File: src/rtl/cesa_pipe_if.sv
// Operand/result handshake bundle for cesa_pipe.
// CESA_PIPE_FLAGS_EN adds the zero/overflow flag signals.
interface cesa_pipe_if #(
  parameter int WIDTH = 32
);
  logic             in_valid_i;
  logic             in_ready_o;
  logic [WIDTH-1:0] a_i;
  logic [WIDTH-1:0] b_i;
  logic             sub_i;
  logic             out_valid_o;
  logic             out_ready_i;
  logic [WIDTH:0]   sum_o;
`ifdef CESA_PIPE_FLAGS_EN
  logic             zero_o;
  logic             ovf_o;

  modport slave (
    input  in_valid_i, a_i, b_i, sub_i, out_ready_i,
    output in_ready_o, out_valid_o, sum_o, zero_o, ovf_o
  );

  modport master (
    output in_valid_i, a_i, b_i, sub_i, out_ready_i,
    input  in_ready_o, out_valid_o, sum_o, zero_o, ovf_o
  );
`else
  modport slave (
    input  in_valid_i, a_i, b_i, sub_i, out_ready_i,
    output in_ready_o, out_valid_o, sum_o
  );

  modport master (
    output in_valid_i, a_i, b_i, sub_i, out_ready_i,
    input  in_ready_o, out_valid_o, sum_o
  );
`endif
endinterface

File: src/rtl/cesa_pipe.sv
// Pipelined carry-select adder/subtractor: STAGES segments, one per register rank.
// Define CESA_PIPE_FLAGS_EN to add registered zero_o / ovf_o flags.
module cesa_pipe #(
  parameter int WIDTH  = 32,
  parameter int BLK    = 4,
  parameter int STAGES = 2
) (
  input  logic        clk_i,
  input  logic        rst_ni,
  cesa_pipe_if.slave  bus
);

  localparam int SEG  = WIDTH / STAGES;
  localparam int NBLK = SEG / BLK;

  if ((WIDTH % (BLK * STAGES)) != 0 || STAGES < 1 || STAGES > (WIDTH / BLK)) begin : g_bad_params
    $error("cesa_pipe: WIDTH must be divisible by BLK*STAGES and STAGES must be 1..WIDTH/BLK");
  end

  // One segment of carry-select: every block forms both sums, the ripple carry picks one.
  function automatic logic [SEG:0] csel(input logic [SEG-1:0] x, input logic [SEG-1:0] y,
                                        input logic cin);
    logic [SEG-1:0] s;
    logic           c;
    logic [BLK:0]   s0;
    logic [BLK:0]   s1;
    s = '0;
    c = cin;
    for (int k = 0; k < NBLK; k++) begin
      s0 = {1'b0, x[k*BLK +: BLK]} + {1'b0, y[k*BLK +: BLK]};
      s1 = {1'b0, x[k*BLK +: BLK]} + {1'b0, y[k*BLK +: BLK]} + {{BLK{1'b0}}, 1'b1};
      s[k*BLK +: BLK] = c ? s1[BLK-1:0] : s0[BLK-1:0];
      c = c ? s1[BLK] : s0[BLK];
    end
    return {c, s};
  endfunction

  logic             adv;
  logic [WIDTH-1:0] beff;

  assign beff           = bus.b_i ^ {WIDTH{bus.sub_i}};
  assign adv            = ~g_rank[STAGES-1].g_last.v | bus.out_ready_i;
  assign bus.in_ready_o = adv;

  for (genvar s = 0; s < STAGES; s++) begin : g_rank
    localparam int LO = SEG * (s + 1);
    localparam int HI = WIDTH - LO;

    logic           vin;
    logic           ci;
    logic [SEG-1:0] sa;
    logic [SEG-1:0] sb;
    logic [SEG:0]   res;

    assign res = csel(sa, sb, ci);

    if (s == 0) begin : g_first
      assign vin = bus.in_valid_i;
      assign sa  = bus.a_i[SEG-1:0];
      assign sb  = beff[SEG-1:0];
      assign ci  = bus.sub_i;
    end else begin : g_next
      assign vin = g_rank[s-1].g_mid.v;
      assign sa  = g_rank[s-1].g_mid.ha[SEG-1:0];
      assign sb  = g_rank[s-1].g_mid.hb[SEG-1:0];
      assign ci  = g_rank[s-1].g_mid.c;
    end

    if (s < STAGES - 1) begin : g_mid
      logic          v;
      logic          c;
      logic [LO-1:0] lo;
      logic [HI-1:0] ha;
      logic [HI-1:0] hb;
      logic [LO-1:0] lo_d;
      logic [HI-1:0] ha_d;
      logic [HI-1:0] hb_d;

      if (s == 0) begin : g_d0
        assign lo_d = res[SEG-1:0];
        assign ha_d = bus.a_i[WIDTH-1:SEG];
        assign hb_d = beff[WIDTH-1:SEG];
      end else begin : g_dn
        assign lo_d = {res[SEG-1:0], g_rank[s-1].g_mid.lo};
        assign ha_d = g_rank[s-1].g_mid.ha[HI+SEG-1:SEG];
        assign hb_d = g_rank[s-1].g_mid.hb[HI+SEG-1:SEG];
      end

      // Intermediate rank: finished low bits, still-pending operand bits, segment carry.
      always_ff @(posedge clk_i or negedge rst_ni) begin
        if (!rst_ni) begin
          v  <= 1'b0;
          c  <= 1'b0;
          lo <= '0;
          ha <= '0;
          hb <= '0;
        end else if (adv) begin
          v  <= vin;
          c  <= res[SEG];
          lo <= lo_d;
          ha <= ha_d;
          hb <= hb_d;
        end
      end
    end else begin : g_last
      logic             v;
      logic [WIDTH:0]   sum;
      logic [WIDTH-1:0] sum_d;

      if (s == 0) begin : g_d0
        assign sum_d = res[SEG-1:0];
      end else begin : g_dn
        assign sum_d = {res[SEG-1:0], g_rank[s-1].g_mid.lo};
      end

`ifdef CESA_PIPE_FLAGS_EN
      logic zero;
      logic ovf;
      logic cmsb;

      // The carry into the MSB falls out of the MSB sum bit and its operand bits.
      assign cmsb = res[SEG-1] ^ sa[SEG-1] ^ sb[SEG-1];

      always_ff @(posedge clk_i or negedge rst_ni) begin
        if (!rst_ni) begin
          zero <= 1'b0;
          ovf  <= 1'b0;
        end else if (adv && vin) begin
          zero <= (sum_d == '0);
          ovf  <= cmsb ^ res[SEG];
        end
      end
`endif

      // Output rank: data only moves on a real result so an idle output keeps its last value.
      always_ff @(posedge clk_i or negedge rst_ni) begin
        if (!rst_ni) begin
          v   <= 1'b0;
          sum <= '0;
        end else if (adv) begin
          v <= vin;
          if (vin) begin
            sum <= {res[SEG], sum_d};
          end
        end
      end
    end
  end

  assign bus.out_valid_o = g_rank[STAGES-1].g_last.v;
  assign bus.sum_o       = g_rank[STAGES-1].g_last.sum;
`ifdef CESA_PIPE_FLAGS_EN
  assign bus.zero_o      = g_rank[STAGES-1].g_last.zero;
  assign bus.ovf_o       = g_rank[STAGES-1].g_last.ovf;
`endif

endmodule

File: src/flat_wrapper.sv
// flat-port wrapper written by rule: the top's interface ports become plain ports
module cesa_pipe_flat 
#(
  parameter int WIDTH  = 32,
  parameter int BLK    = 4,
  parameter int STAGES = 2
)
  (clk_i, rst_ni, bus_in_valid_i, bus_a_i, bus_b_i, bus_sub_i, bus_out_ready_i, bus_in_ready_o, bus_out_valid_o, bus_sum_o);
  cesa_pipe_if #(.WIDTH(WIDTH)) bus_i ();
  input  logic clk_i;
  input  logic rst_ni;
  input wire logic [$bits(bus_i.in_valid_i)-1:0] bus_in_valid_i;
  input wire logic [$bits(bus_i.a_i)-1:0] bus_a_i;
  input wire logic [$bits(bus_i.b_i)-1:0] bus_b_i;
  input wire logic [$bits(bus_i.sub_i)-1:0] bus_sub_i;
  input wire logic [$bits(bus_i.out_ready_i)-1:0] bus_out_ready_i;
  output wire logic [$bits(bus_i.in_ready_o)-1:0] bus_in_ready_o;
  output wire logic [$bits(bus_i.out_valid_o)-1:0] bus_out_valid_o;
  output wire logic [$bits(bus_i.sum_o)-1:0] bus_sum_o;
  assign bus_i.in_valid_i = bus_in_valid_i;
  assign bus_i.a_i = bus_a_i;
  assign bus_i.b_i = bus_b_i;
  assign bus_i.sub_i = bus_sub_i;
  assign bus_i.out_ready_i = bus_out_ready_i;
  assign bus_in_ready_o = bus_i.in_ready_o;
  assign bus_out_valid_o = bus_i.out_valid_o;
  assign bus_sum_o = bus_i.sum_o;
  cesa_pipe #(.WIDTH(WIDTH), .BLK(BLK), .STAGES(STAGES)) u_core (.clk_i(clk_i), .rst_ni(rst_ni), .bus(bus_i));
endmodule
File: config.mk
export PLATFORM = ihp-sg13g2
export DESIGN_NAME = cesa_pipe_flat
export DESIGN_NICKNAME = d
export VERILOG_FILES = /design/src/rtl/cesa_pipe_if.sv /design/src/rtl/cesa_pipe.sv /design/src/flat_wrapper.sv
export SDC_FILE = /design/constraint.sdc
export NUM_CORES = 1
export LEC_CHECK = 0
export ABC_CLOCK_PERIOD_IN_PS = 2800
export BUFFER_PORTS_ARGS = -buffer_cell sg13g2_buf_1
export CAP_MARGIN = 15
export CORE_ASPECT_RATIO = 0.75
export CORE_MARGIN = 20
export CORE_UTILIZATION = 50
export DETAILED_ROUTE_END_ITERATION = 7
export GPL_TIMING_DRIVEN = 0
export PLACE_DENSITY_LB_ADDON = 0.08
export SLEW_MARGIN = 20
export SYNTH_ARGS = -nofsm -noshare
export SYNTH_HDL_FRONTEND = slang
export SYNTH_SLANG_ARGS = --single-unit
File: constraint.sdc
create_clock -name clk_i -period 2.8 [get_ports clk_i]
set_clock_uncertainty 0.2 [all_clocks]
set_input_delay 0.28 -clock clk_i [delete_from_list [all_inputs] [get_ports clk_i]]
set_output_delay 0.28 -clock clk_i [all_outputs]
set_load 0.02 [all_outputs]
# Word level (Yosys, flattened, before mapping)
# Index checks and enable logic that the tools add are counted.
totals:
  ff_bits: 84
  output_inout_bits: 35
  word_cells: 43
  in_bits: 69
op_classes:
  reduce_logical: 1
  n_mux: 16
  n_addsub: 16
  bitwise_logic: 3
ops:
  columns: ["cell", "count"]
  rows:
  - ["$add A4 B4 Y5", 8]
  - ["$add A5 B1 Y5 const B", 8]
  - ["$mux W4", 8]
  - ["$xor A32 B32 Y32", 1]
  - ["$mux W1", 8]
  - ["$reduce_and A2 Y1", 1]
  - ["$not A1 Y1", 1]
  - ["$or A1 B1 Y1", 1]

# Depth between registers and ports, before layout
# Gate-level depths: netlist (run 1).
depth:
  word_depth: 7
  ltp_mapped: 12
  mapped_depth_nobuf: 10

# Worst setup path after synthesis (run 1)
# OpenSTA, ideal clock, no wires.
synth_timing:
  path_type: "in2reg"
  from: "input bus_sub_i"
  to: "register u_core.g_rank[0].g_mid.c"
  setup_slack_ns: 0.761
  setup_time_ns: 0.120
  cell_stages: 11
  path_buffers: 1
  arrival_time_ns: 1.719
  t_required_ns: 2.480
  path_cell_list: "buf_16 xor2_1 xor2_1 nand3_1 mux2_1 a221oi_1 a221oi_1 o21ai_1 nand4_1 o21ai_1 nor2b_1"
synth_via:
  elab_chain_cells: 7
  word_cells_on_any_way: 13
  classes_between: "8 x add/sub; 4 x mux; 1 x bitwise"
synth_rtl:
  columns: ["element", "line", "rtl"]
  rows:
  - ["from (decl)", "flat_wrapper.sv:15", "input wire logic [$bits(bus_i.sub_i)-1:0] bus_sub_i;"]
  - ["$xor A32 B32 Y32", "cesa_pipe.sv:41", "assign beff = bus.b_i ^ {WIDTH{bus.sub_i}};"]
  - ["$add A4 B4 Y5", "cesa_pipe.sv:30, cesa_pipe.sv:31", null]
  - ["$add A5 B1 Y5", "cesa_pipe.sv:31", "s1 = {1'b0, x[k*BLK +: BLK]} + {1'b0, y[k*BLK +: BLK]} + {{BLK{1'b0}}, 1'b1};"]
  - ["$mux W1 (3 in a row)", "cesa_pipe.sv:33", "c = c ? s1[BLK] : s0[BLK];"]
  - ["$mux W1 *", "cesa_pipe.sv:33", null]
  - ["to (signal assigned)", "cesa_pipe.sv:99", "c <= res[SEG];"]
  - ["to (decl)", "cesa_pipe.sv:71", "logic c;"]
# Mark *: on every way between the ends. The rest lies on a longest branch, timed or not.
# A chain may end at the register's enable or synchronous reset.

# Worst setup path in the final report (run 1)
layout_timing:
  from: "input bus_sub_i"
  to: "register u_core.g_rank[0].g_mid.hb[0]"
layout_via:
  elab_chain_cells: 1
layout_rtl:
  columns: ["element", "line", "rtl"]
  rows:
  - ["$xor A32 B32 Y32", "cesa_pipe.sv:41", null]
  - ["to (signal assigned)", "cesa_pipe.sv:96", "hb <= '0;"]
  - ["to (signal assigned)", "cesa_pipe.sv:102", "hb <= hb_d;"]
  - ["to (decl)", "cesa_pipe.sv:74", "logic [HI-1:0] hb;"]
# No other way between the ends.

==> results of run 1 <==
-- kinds of logic after synthesis --
kind of cell	Yosys count	synth area share, %
xor+xnor	97	14.9
buf+inv	53	4.21
simple gates	189	16.7
flops	84	43.4
compound gates	136	14.1
mux	35	6.70
-- timing repair --
action | 4_1_cts | 5_1_grt
hold buffers | 30 | 0
endpoints found under the hold margin | 30 | 0
endpoints found under the setup margin | 0 | 0
-- synth_stat cells --
| library cell | number |
|---|---|
| dfrbpq_1 | 84 |
| o21ai_1 | 80 |
| xnor2_1 | 70 |
| nand2_1 | 68 |
| nor2_1 | 38 |
| mux2_1 | 35 |
| a21oi_1 | 28 |
| xor2_1 | 27 |
| buf_1 | 25 |
| inv_1 | 23 |
| nor3_1 | 16 |
| nand3_1 | 15 |
| and2_1 | 10 |
| nand2b_1 | 10 |
| nor2b_1 | 10 |
| a21o_1 | 9 |
| a221oi_1 | 9 |
| a22oi_1 | 9 |
| or2_1 | 6 |
| or3_1 | 5 |
| nand3b_1 | 4 |
| buf_2 | 2 |
| buf_4 | 2 |
| nand4_1 | 2 |
| a21oi_2 | 1 |
| and3_1 | 1 |
| and4_1 | 1 |
| buf_16 | 1 |
| nor2b_2 | 1 |
| nor3_2 | 1 |
| nor4_1 | 1 |
-- layer usage --
layer   up-vias  GRT usage, %
Metal5        -             0
Metal4        0        0.0969
Metal3      112          15.8
Metal2     2091          21.4
Metal1     2456             -
-- worst max-delay path, cell delays in order --
cell,delay (ps)
buf_16,50
buf_1,180
buf_2,140
buf_1,190
buf_1,150
buf_1,190
buf_1,190
buf_1,300
buf_1,220
buf_1,270
xnor2_1,130
o21ai_1,100
-- registers in the layout, indices dropped and copies added, names as in the netlist --
name and cells:
u_core.bus.out_valid_o 1, u_core.g_rank.g_mid.hb 16, u_core.g_rank.g_mid.v 1, u_core.g_rank.g_mid.lo 16
u_core.bus.sum_o 33, u_core.g_rank.g_mid.ha 16, u_core.g_rank.g_mid.c 1
-- report_power, final --
group | switching (µW) | internal (µW) | total [µW]
logic | 624 | 460 | 1080
clock network | 398 | 868 | 1270
registers | 148 | 2080 | 2230
-- layout make-up --
class | instances | area (µm²) | share of cell area [%]
multi-input combinational | 457 | 4960 | 42.2
sequential | 84 | 4120 | 35.0
timing repair buffer | 163 | 1460 | 12.4
clock buffer | 17 | 749 | 6.38
buffer | 30 | 274 | 2.33
inverter | 23 | 125 | 1.07
clock inverter | 12 | 65.3 | 0.556
-- placed cells by master (no fill, tap or decap), types with 10 or more instances in the layout --
cell type        n
a21oi_1         28
and2_1          10
buf_1          158
buf_16          17
dfrbpq_1        84
dlygate4sd3_1   30
inv_1           35
mux2_1          35
nand2_1         68
nand2b_1        10
nand3_1         15
nor2_1          38
nor2b_1         10
nor3_1          16
o21ai_1         80
xnor2_1         70
xor2_1          27
-- stage by stage --
| stage | utilization, % | hold WS, ps | total power (µW) | setup slack [ps] |
|---|---|---|---|---|
| after floorplan | - | 62.1 | 2930 | 761 |
| after global placement | 56.7 | 70.2 | 3250 | 109 |
| after detailed placement | 58.1 | 74.6 | 3300 | 14.7 |
| after CTS | 65.4 | 11.9 | 4600 | 324 |
| after global routing | 65.4 | 26.2 | 4780 | 93.0 |
| final | 65.4 | 17.7 | 4580 | 373 |
-- path summary, 6_finish.rpt --
path / start / depth (start not counted) / slack [ps] / to
max: bus_sub_i / 12 / 370 / u_core.g_rank[0].g_mid.hb[0]$_DFFE_PN0P_
min reg2reg: u_core.bus.sum_o[30]$_DFFE_PN0P_ / 2 / 80 / u_core.bus.sum_o[30]$_DFFE_PN0P_
min: bus_b_i[30] / 4 / 20 / u_core.g_rank[0].g_mid.hb[14]$_DFFE_PN0P_
min in group asynchronous: rst_ni / 2 / 210 / u_core.g_rank[0].g_mid.hb[5]$_DFFE_PN0P_
max reg2reg: u_core.g_rank[0].g_mid.ha[1]$_DFFE_PN0P_ / 12 / 540 / u_core.bus.sum_o[29]$_DFFE_PN0P_
max in group asynchronous: rst_ni / 4 / 1640 / u_core.bus.sum_o[3]$_DFFE_PN0P_
==> qor.txt, run 1 <==
Nets: 845
Worst-case clock buffer depth: 2
Max_cap viols: 0
Fin crit share: 86.7%
Ys Warns: 1
Max Clk Rate: 412 MHz
Synth unique cells: 31
Final non-filler cell total: 786
Startpoint types: input pin
Failing checks: max-fanout violations
Synth Register Bits: 84
PostCTS Resize Cnt: 0
DRT Wirelength: 21200 µm
Yosys top cell by area: dfrbpq_1
Metal2 WL: 10600 µm
Drt pass-1 iters: 4
Tmin final: 2430 ps
N_taps: 0
Final antenna-violating net count: 0
Number of fill cells: 882
Max-slew headroom: 85.8%
Post-CTS Setup Inserts: 0
Port Buf Inserts: 98
Worst slew pin tran: 356 ps
DRC violations left: 0
Maximum VDD drop: 4.26 mV
Clk Latency, worst-skew pair: 300 ps
IO Count: 104
Ant diodes: 0
Routed wl Metal4: 553 µm
Die Y-Extent: 159 µm
Max-fanout violation count: 1
Cell count after synthesis: 594
Final hold vios: 0
GPL Wtd Cong: 0.519
Synth Net Count: 663
P per Cell Area: 390 nW/µm²
Reg clk slew, reported paths: 30 ps
H-tree depth: 4
Row Count: 30
DR vias: 4659
Placement Cell Area: 10400 µm²
CTS tree: built
Unrepaired setup endpoints after global routing: false
Synth top area cells: dfrbpq_1 43%, xnor2_1 11%, o21ai_1 7.7%
First-pass GRT wire length: 33300 µm
Critical Path End Type: flip-flop
Die width: 199 µm
Final setup violation count: 0
Syn Area/Cell: 16.0 µm²
Crit Path Class: input pin to flip-flop
Final Cell Area: 11700 µm²
Initial antenna violation count: 0
P_leak: 0.473 µW
Metal3 wire len: 10100 µm
Die Area: 31700 µm²
Iter 0 DRT Violations: 241
Clock sink count: 84
Hold/Removal Path Class: input pin to flip-flop
Status: finished, violations left
Fraction of layout cells with a size suffix above 1: 3.18%
Sequential area share after synthesis: 43.4%
Syn Std Cell Area: 9470 µm²
Number of global-route vias before repair: 4917
Final number of max-transition violations: 0
Largest net degree at the start of global routing: 17
Clock root cell: buf_8
Grt total ovfl: 0
Area Overhead vs Synth: 24.0%
Placed Cells: 727
Top Layer Used: Metal4
Initial Util: 52.7%
Tot GR Track Use: 9.19%
Vias per Instance: 5.93
Worst EP required: 2760 ps
Core ar.: 18000 µm²
Post-DP HPWL: 17100 µm
Area share of the largest cell type after synthesis: 43.4%
CTS buffer count: 17
Arr. time, crit path: 2390 ps
Setup TNS: 0 ps
CP Max Fanout: 8
DR WL/cell: 27.0 µm
Power figures use the tool's default switching activity.
==> run 2: changes to the inputs <==
--- a/config.mk
+++ b/config.mk
@@ -13,7 +13,7 @@
 export CORE_UTILIZATION = 50
 export DETAILED_ROUTE_END_ITERATION = 7
 export GPL_TIMING_DRIVEN = 0
-export PLACE_DENSITY_LB_ADDON = 0.08
+export PLACE_DENSITY = 0.77
 export SLEW_MARGIN = 20
 export SYNTH_ARGS = -nofsm -noshare
 export SYNTH_HDL_FRONTEND = slang
==> run 2 against run 1 <==
  * The flow still finishes with violations (max-fanout violations)
  * Count of clock-buffer cells in the layout is the same
  * Global-route usage down 0.10 points
  * Sequential cell count did not move
  * Critical path depth is the same
  * Worst hold slack worse by 6.1 ps
  * First-iteration DRC count increased by 16%
  * Utilization shrank 0.45 points
  * Maximum frequency decreased by 0.83%
  * Combinational power about the same
  * Cell area down 0.69%
  * Critical path type unchanged
  * Largest power group unchanged
==> qor.txt, run 2 (synthesis results as in run 1) <==
Status: finished, violations left
Failing checks: max-fanout violations
Post-DP HPWL: 17200 µm (+0.86%)
Fraction of layout cells with a size suffix above 1: 3.20% (+0.020 points)
N_taps: 0 (unchanged)
P_leak: 0.478 µW (+1.0%)
CP Cell Sequence: buf_16 > buf_1 > buf_2 > buf_1 > buf_1 > buf_1 > buf_1 > buf_1 > buf_1 > buf_1 > xnor2_1 > o21ai_1
Number of fill cells: 883 (+0.11%)
Tmin final: 2450 ps (+20.2 ps)
Hold Crit Depth: 3 (-1)
Die Area: 31700 µm² (unchanged)
Final number of max-transition violations: 0 (unchanged)
Hold/Removal Path Class: input pin to flip-flop
P per Cell Area: 393 nW/µm² (+0.80%)
Ant diodes: 0 (unchanged)
Final hold vios: 0 (unchanged)
Row Count: 30 (unchanged)
Worst EP required: 2760 ps (about the same)
Final setup violation count: 0 (unchanged)
Worst reg2reg path endpoint: u_core.bus.sum_o[29]$_DFFE_PN0P_
Number of global-route vias before repair: 4873 (-0.89%)
Die Y-Extent: 159 µm (unchanged)
Worst R2R Path Depth: 11 (-1)
Placed Cells: 727 (unchanged)
Arr. time, crit path: 2410 ps (+20 ps)
Reg2reg start: u_core.g_rank[0].g_mid.ha[0]$_DFFE_PN0P_
Iter 0 DRT Violations: 279 (+16%)
Largest net degree at the start of global routing: 17 (unchanged)
Clk Latency, worst-skew pair: 300 ps (about the same)
Commonest non-fill, non-tap cell in the layout: buf_1
Max FFs per register: 33 (unchanged)
Cts-stage hold buffer count: 25 (-17%)
Core ar.: 18000 µm² (unchanged)
Unrepaired setup endpoints after global routing: false
Core Util, Final: 64.9% (-0.45 points)
First-pass GRT wire length: 33100 µm (-0.58%)
Tot GR Track Use: 9.08% (-0.10 points)
Setup TNS: 0 ps (unchanged)
Max-fanout violation count: 1 (unchanged)
Final non-filler cell total: 781 (-0.64%)
Clock root cell: buf_8
WHS Endpoint: u_core.g_rank[0].g_mid.hb[13]$_DFFE_PN0P_
DRC violations left: 0 (unchanged)
Critical Path End Type: flip-flop
DR WL/cell: 27.4 µm (+1.5%)
Fin crit share: 87.4% (+0.72 points)
Die width: 199 µm (unchanged)
Worst slew pin tran: 321 ps (-34.6 ps)
CP max stage delay: 310 ps (about the same)
Grt total ovfl: 0 (unchanged)
Drt pass-1 iters: 5 (+1)
Commonest cells after routing, fill and taps aside: 158 x buf_1, 84 x dfrbpq_1, 80 x o21ai_1
Initial antenna violation count: 0 (unchanged)
Maximum VDD drop: 7.16 mV (+68%)
Post-CTS Setup Inserts: 0 (unchanged)
Overall Power: 4590 µW (about the same)
CTS buffer count: 17 (unchanged)
Port Buf Inserts: 98 (unchanged)
CP Max Fanout: 8 (unchanged)
DRT Wirelength: 21400 µm (+0.84%)
Max-slew headroom: 87.2% (+1.4 points)
Reg clk slew, reported paths: 30 ps (about the same)
H-tree depth: 4 (unchanged)
GPL Wtd Cong: 0.514 (-0.92%)
Worst-case clock buffer depth: 2 (unchanged)
PostCTS Resize Cnt: 0 (unchanged)
Most frequent CP cell: buf_1
Startpoint types: input pin
Vias per Instance: 6.09 (+2.7%)
Max_cap viols: 0 (unchanged)
CP max stage cell: buf_1
DR vias: 4755 (+2.1%)
CTS tree: built
Nets: 840 (-0.59%)
Max Clk Rate: 409 MHz (-0.83%)
IO Count: 104 (unchanged)
Crit Path Class: input pin to flip-flop
Area Overhead vs Synth: 23.1%
R2R Setup Slk: 540 ps (about the same)
Clock sink count: 84 (unchanged)
Worst Hold Launch: bus_b_i[29]
Initial Util: 52.7% (unchanged)
Final antenna-violating net count: 0 (unchanged)
## run 2: cell count changes in the layout (fill, tap and decap cells not counted)
cell / delta
dlygate4sd3_1: -5
## run 2: worst max-delay path by stage
stage                    from                                        end  slack (ps)  cells past startpoint
floorplan           bus_sub_i       u_core.g_rank[0].g_mid.c$_DFFE_PN0P_         760                     11
global placement       rst_ni   u_core.g_rank[0].g_mid.ha[2]$_DFFE_PN0P_         130                      1
detailed placement  bus_sub_i   u_core.g_rank[0].g_mid.hb[5]$_DFFE_PN0P_          40                     12
CTS                 bus_sub_i   u_core.g_rank[0].g_mid.hb[5]$_DFFE_PN0P_         340                     12
global route        bus_sub_i  u_core.g_rank[0].g_mid.hb[13]$_DFFE_PN0P_         140                     12
finish              bus_sub_i   u_core.g_rank[0].g_mid.hb[5]$_DFFE_PN0P_         350                     12
## run 2: per-layer routing
| metal | track usage [%] | wire [µm] |
|---|---|---|
| Metal3 | 14.8 | 9700 |
| Metal5 | 0 | 14 |
| Metal4 | 0.0831 | 636 |
| Metal2 | 22.2 | 11100 |
## run 2: where the power goes
group / switching, µW / total [µW] / internal [µW]
Clock: 394 / 1260 / 867
Sequential: 147 / 2230 / 2080
Combinational: 638 / 1090 / 456
Total: 1180 / 4590 / 3410
## run 2: final cells by class
cell class | count | area, µm² | area share, %
repair buffers | 158 | 1370 | 11.8
plain buffers | 30 | 274 | 2.35
flip-flops and latches | 84 | 4120 | 35.3
inverters | 23 | 125 | 1.07
clock buffers | 17 | 749 | 6.42
clock inverters | 12 | 65.3 | 0.560
multi-input cells | 457 | 4960 | 42.5
## run 2: stage by stage
step,instance area [µm²],hold slack (ps),setup slack [ps]
floorplan,9470,62.1,761
global placement,10200,69.5,131
detailed placement,10400,74.9,39.0
CTS,11700,1.14,338
global route,11700,14.4,144
finish,11700,11.6,353
## run 2: critical path, delay by kind of cell
kind / cells / cell delay, ps
AO/OA/AOI/OAI: 1 / 100
XOR/XNOR: 1 / 140
buffers and inverters: 10 / 1890
==> run 3: changes to the inputs <==
--- a/config.mk
+++ b/config.mk
@@ -5,7 +5,7 @@
 export SDC_FILE = /design/constraint.sdc
 export NUM_CORES = 1
 export LEC_CHECK = 0
-export ABC_CLOCK_PERIOD_IN_PS = 2800
+export ABC_CLOCK_PERIOD_IN_PS = 2400
 export BUFFER_PORTS_ARGS = -buffer_cell sg13g2_buf_1
 export CAP_MARGIN = 15
 export CORE_ASPECT_RATIO = 0.75
@@ -13,6 +13,7 @@
 export CORE_UTILIZATION = 50
 export DETAILED_ROUTE_END_ITERATION = 7
 export GPL_TIMING_DRIVEN = 0
+export MAX_ROUTING_LAYER = Metal4
 export PLACE_DENSITY = 0.77
 export SLEW_MARGIN = 20
 export SYNTH_ARGS = -nofsm -noshare
==> constraint.sdc (replaced) <==
create_clock -name clk_i -period 2.4 [get_ports clk_i]
set_clock_uncertainty 0.2 [all_clocks]
set_input_delay 0.24 -clock clk_i [delete_from_list [all_inputs] [get_ports clk_i]]
set_output_delay 0.24 -clock clk_i [all_outputs]
set_load 0.02 [all_outputs]
==> run 3 against run 2 <==
  * Critical endpoint is now u_core.g_rank[0].g_mid.c$_DFFE_PN0P_
  * Largest cell class unchanged
  * The run still ends with max-fanout violations unresolved
  * Combinational power rose by 18%
  * Non-clock buffer count rose by 11
  * Sequential share of layout area fell by 0.42 points
==> qor.txt, run 3 (synthesis results as in run 1) <==
Status: finished, violations left
Failing checks: max-fanout violations
Max-slew headroom: 87.1% (-0.14 points)
Die Y-Extent: 159 µm (unchanged)
Iter 0 DRT Violations: 344 (+23%)
Fin crit share: 95.6%
Worst slew pin tran: 325 ps (+3.58 ps)
Placement Cell Area: 10400 µm² (unchanged)
DRT Wirelength: 21400 µm (about the same)
H-tree depth: 4 (unchanged)
Internal power: 3980 µW (+17%)
P_leak: 0.472 µW (-1.3%)
Clock sink count: 84 (unchanged)
IO Count: 104 (unchanged)
Critical Path End Type: flip-flop
R2R Setup Slk: 220 ps (-320 ps)
P per Cell Area: 454 nW/µm² (+16%)
CP Cell Sequence: buf_16 > buf_1 > xor2_1 > xor2_1 > buf_1 > nand2_1 > mux2_1 > a221oi_1 > a221oi_1 > o21ai_1 > nand4_1 > o21ai_1 > nor2b_1
Hold/Removal Path Class: input pin to flip-flop
Area Overhead vs Synth: 24.6%
Drt pass-1 iters: 5 (unchanged)
Area of the multi-input gates: 4960 µm² (unchanged)
Max_cap viols: 0 (unchanged)
Die Area: 31700 µm² (unchanged)
CP endpoint: u_core.g_rank[0].g_mid.c$_DFFE_PN0P_
GR Util Metal2: 22.3% (+0.12 points)
Post-DP HPWL: 17200 µm (unchanged)
GR Layer Usage Metal4: 0.0831% (unchanged)
N_taps: 0 (unchanged)
CP Max Fanout: 8 (unchanged)
Grt total ovfl: 0 (unchanged)
Switch share: 25.7% (about the same)
Worst reg2reg path endpoint: u_core.bus.sum_o[29]$_DFFE_PN0P_
Final setup violation count: 0 (unchanged)
CTS tree: built
Tmin final: 2300 ps
Arr. time, crit path: 2270 ps (-140 ps)
Sequential cell area: 4120 µm² (unchanged)
Maximum VDD drop: 8.49 mV (+19%)
Setup crit start: bus_sub_i
Port Buf Inserts: 98 (unchanged)
Row Count: 30 (unchanged)
Reg2reg start: u_core.g_rank[0].g_mid.ha[0]$_DFFE_PN0P_
Worst-case clock buffer depth: 2 (unchanged)
Psw: 1380 µW (+17%)
DR WL/cell: 27.0 µm (-1.4%)
Metal3 Use GR: 14.8% (-0.033 points)
Die width: 199 µm (unchanged)
First-pass GRT wire length: 33400 µm (+0.91%)
Ant diodes: 0 (unchanged)
Tot GR Track Use: 12.6% (+3.5 points)
Largest net degree at the start of global routing: 17 (unchanged)
Vias per Instance: 6.09 (about the same)
Number of fill cells: 874 (-1.0%)
DRC violations left: 0 (unchanged)
Number of global-route vias before repair: 4946 (+1.5%)
Nets: 851 (+1.3%)
Top Usage Layer GRT: Metal2
Startpoint types: input pin
Final hold vios: 0 (unchanged)
Final Cell Area: 11800 µm² (+1.2%)
Crit Path Class: input pin to flip-flop
Core Util, Final: 65.7% (+0.79 points)
Part of the power in registers: 48.6% (about the same)
Commonest cells after routing, fill and taps aside: 159 x buf_1, 84 x dfrbpq_1, 80 x o21ai_1
Clk Latency, worst-skew pair: 290 ps (about the same)
DR vias: 4826 (+1.5%)
Fraction of layout cells with a size suffix above 1: 3.66% (+0.46 points)
Core ar.: 18000 µm² (unchanged)
Max Clk Rate: 436 MHz
WHS: 20.3 ps (+8.64 ps)
Reg clk slew, reported paths: 30 ps (about the same)
Max-fanout violation count: 1 (unchanged)
Clock Power Share: 27.4% (about the same)
Overall Power: 5360 µW (+17%)
Final antenna-violating net count: 0 (unchanged)
CTS buffer count: 17 (unchanged)
Logic pwr share: 24.0% (about the same)
Final number of max-transition violations: 0 (unchanged)
Initial antenna violation count: 0 (unchanged)
GPL Wtd Cong: 0.638 (+24%)
Initial Util: 52.7% (unchanged)
CP max stage cell: o21ai_1
Commonest non-fill, non-tap cell in the layout: buf_1
Worst R2R Path Depth: 12 (+1)
Worst EP required: 2370 ps (-390 ps)
Max FFs per register: 33 (unchanged)
CP max stage delay: 220 ps (-90 ps)
Clock root cell: buf_8
==> run 3: changes by cell type in the layout (fill, tap and decap cells not counted) <==
cell           delta
dlygate4sd3_1     +6
buf_2             +4
buf_1             +1
==> run 3: metal layers <==
layer / routed length (µm) / part of all wire [%] / up-vias
Metal5: 0 / 0 / -
Metal4: 840 / 3.9 / 0
Metal3: 9680 / 45 / 161
Metal2: 10900 / 51 / 2192
Metal1: - / - / 2473
==> run 3: layout make-up <==
class / instances / share of cell area [%]
clock inverter: 12 / 0.553
inverter: 23 / 1.06
multi-input combinational: 457 / 42.0
buffer: 30 / 2.32
timing repair buffer: 169 / 12.8
clock buffer: 17 / 6.35
sequential: 84 / 34.9
==> run 3: what timing repair did <==
item / in CTS / in global routing
endpoints found under the hold margin: 31 / 0
hold buffers: 31 / 0
resized for setup: 1 / 2
pin swaps: 0 / 2
setup buffers: 0 / 5
endpoints found under the setup margin: 4 / 14
==> run 3: critical path: cells and delay by family <==
family | cells | cell delay (ps)
compound gates | 4 | 710
xor+xnor | 2 | 410
buf+inv | 3 | 370
mux | 1 | 150
simple gates | 3 | 390
==> run 3: how the worst min path moves through the flow <==
stage                                                 to  slack [ps]                                     start  depth (start not counted)
2_1_floorplan   u_core.g_rank[0].g_mid.lo[0]$_DFFE_PN0P_          60  u_core.g_rank[0].g_mid.lo[0]$_DFFE_PN0P_                          2
3_3_place_gp            u_core.bus.sum_o[26]$_DFFE_PN0P_          70          u_core.bus.sum_o[26]$_DFFE_PN0P_                          2
3_5_place_dp            u_core.bus.sum_o[27]$_DFFE_PN0P_          70          u_core.bus.sum_o[27]$_DFFE_PN0P_                          2
6_report       u_core.g_rank[0].g_mid.hb[11]$_DFFE_PN0P_          20                               bus_b_i[27]                          4
5_1_grt         u_core.g_rank[0].g_mid.hb[7]$_DFFE_PN0P_           8                               bus_b_i[23]                          4
4_1_cts        u_core.g_rank[0].g_mid.hb[11]$_DFFE_PN0P_           5                               bus_b_i[27]                          4
==> run 3: power groups by stage <==
stage | clock [µW] | combinational, µW | sequential [µW]
floorplan | 0 | 693 | 2720
global placement | 0 | 1180 | 2610
detailed placement | 0 | 1240 | 2620
CTS | 1480 | 1280 | 2600
global route | 1540 | 1410 | 2640
finish | 1470 | 1290 | 2610
==> run 3: metrics by stage <==
| stage | instances | TNS [ps] | worst slack [ps] |
|---|---|---|---|
| 6_report | 792 | 0 | 104 |
| 5_1_grt | 792 | -19.8 | -10.2 |
| 4_1_cts | 787 | 0 | 70.9 |
| 3_5_place_dp | 727 | -3220 | -321 |
| 3_3_place_gp | 692 | -17840 | -229 |
| 2_1_floorplan | 594 | 0 | 401 |
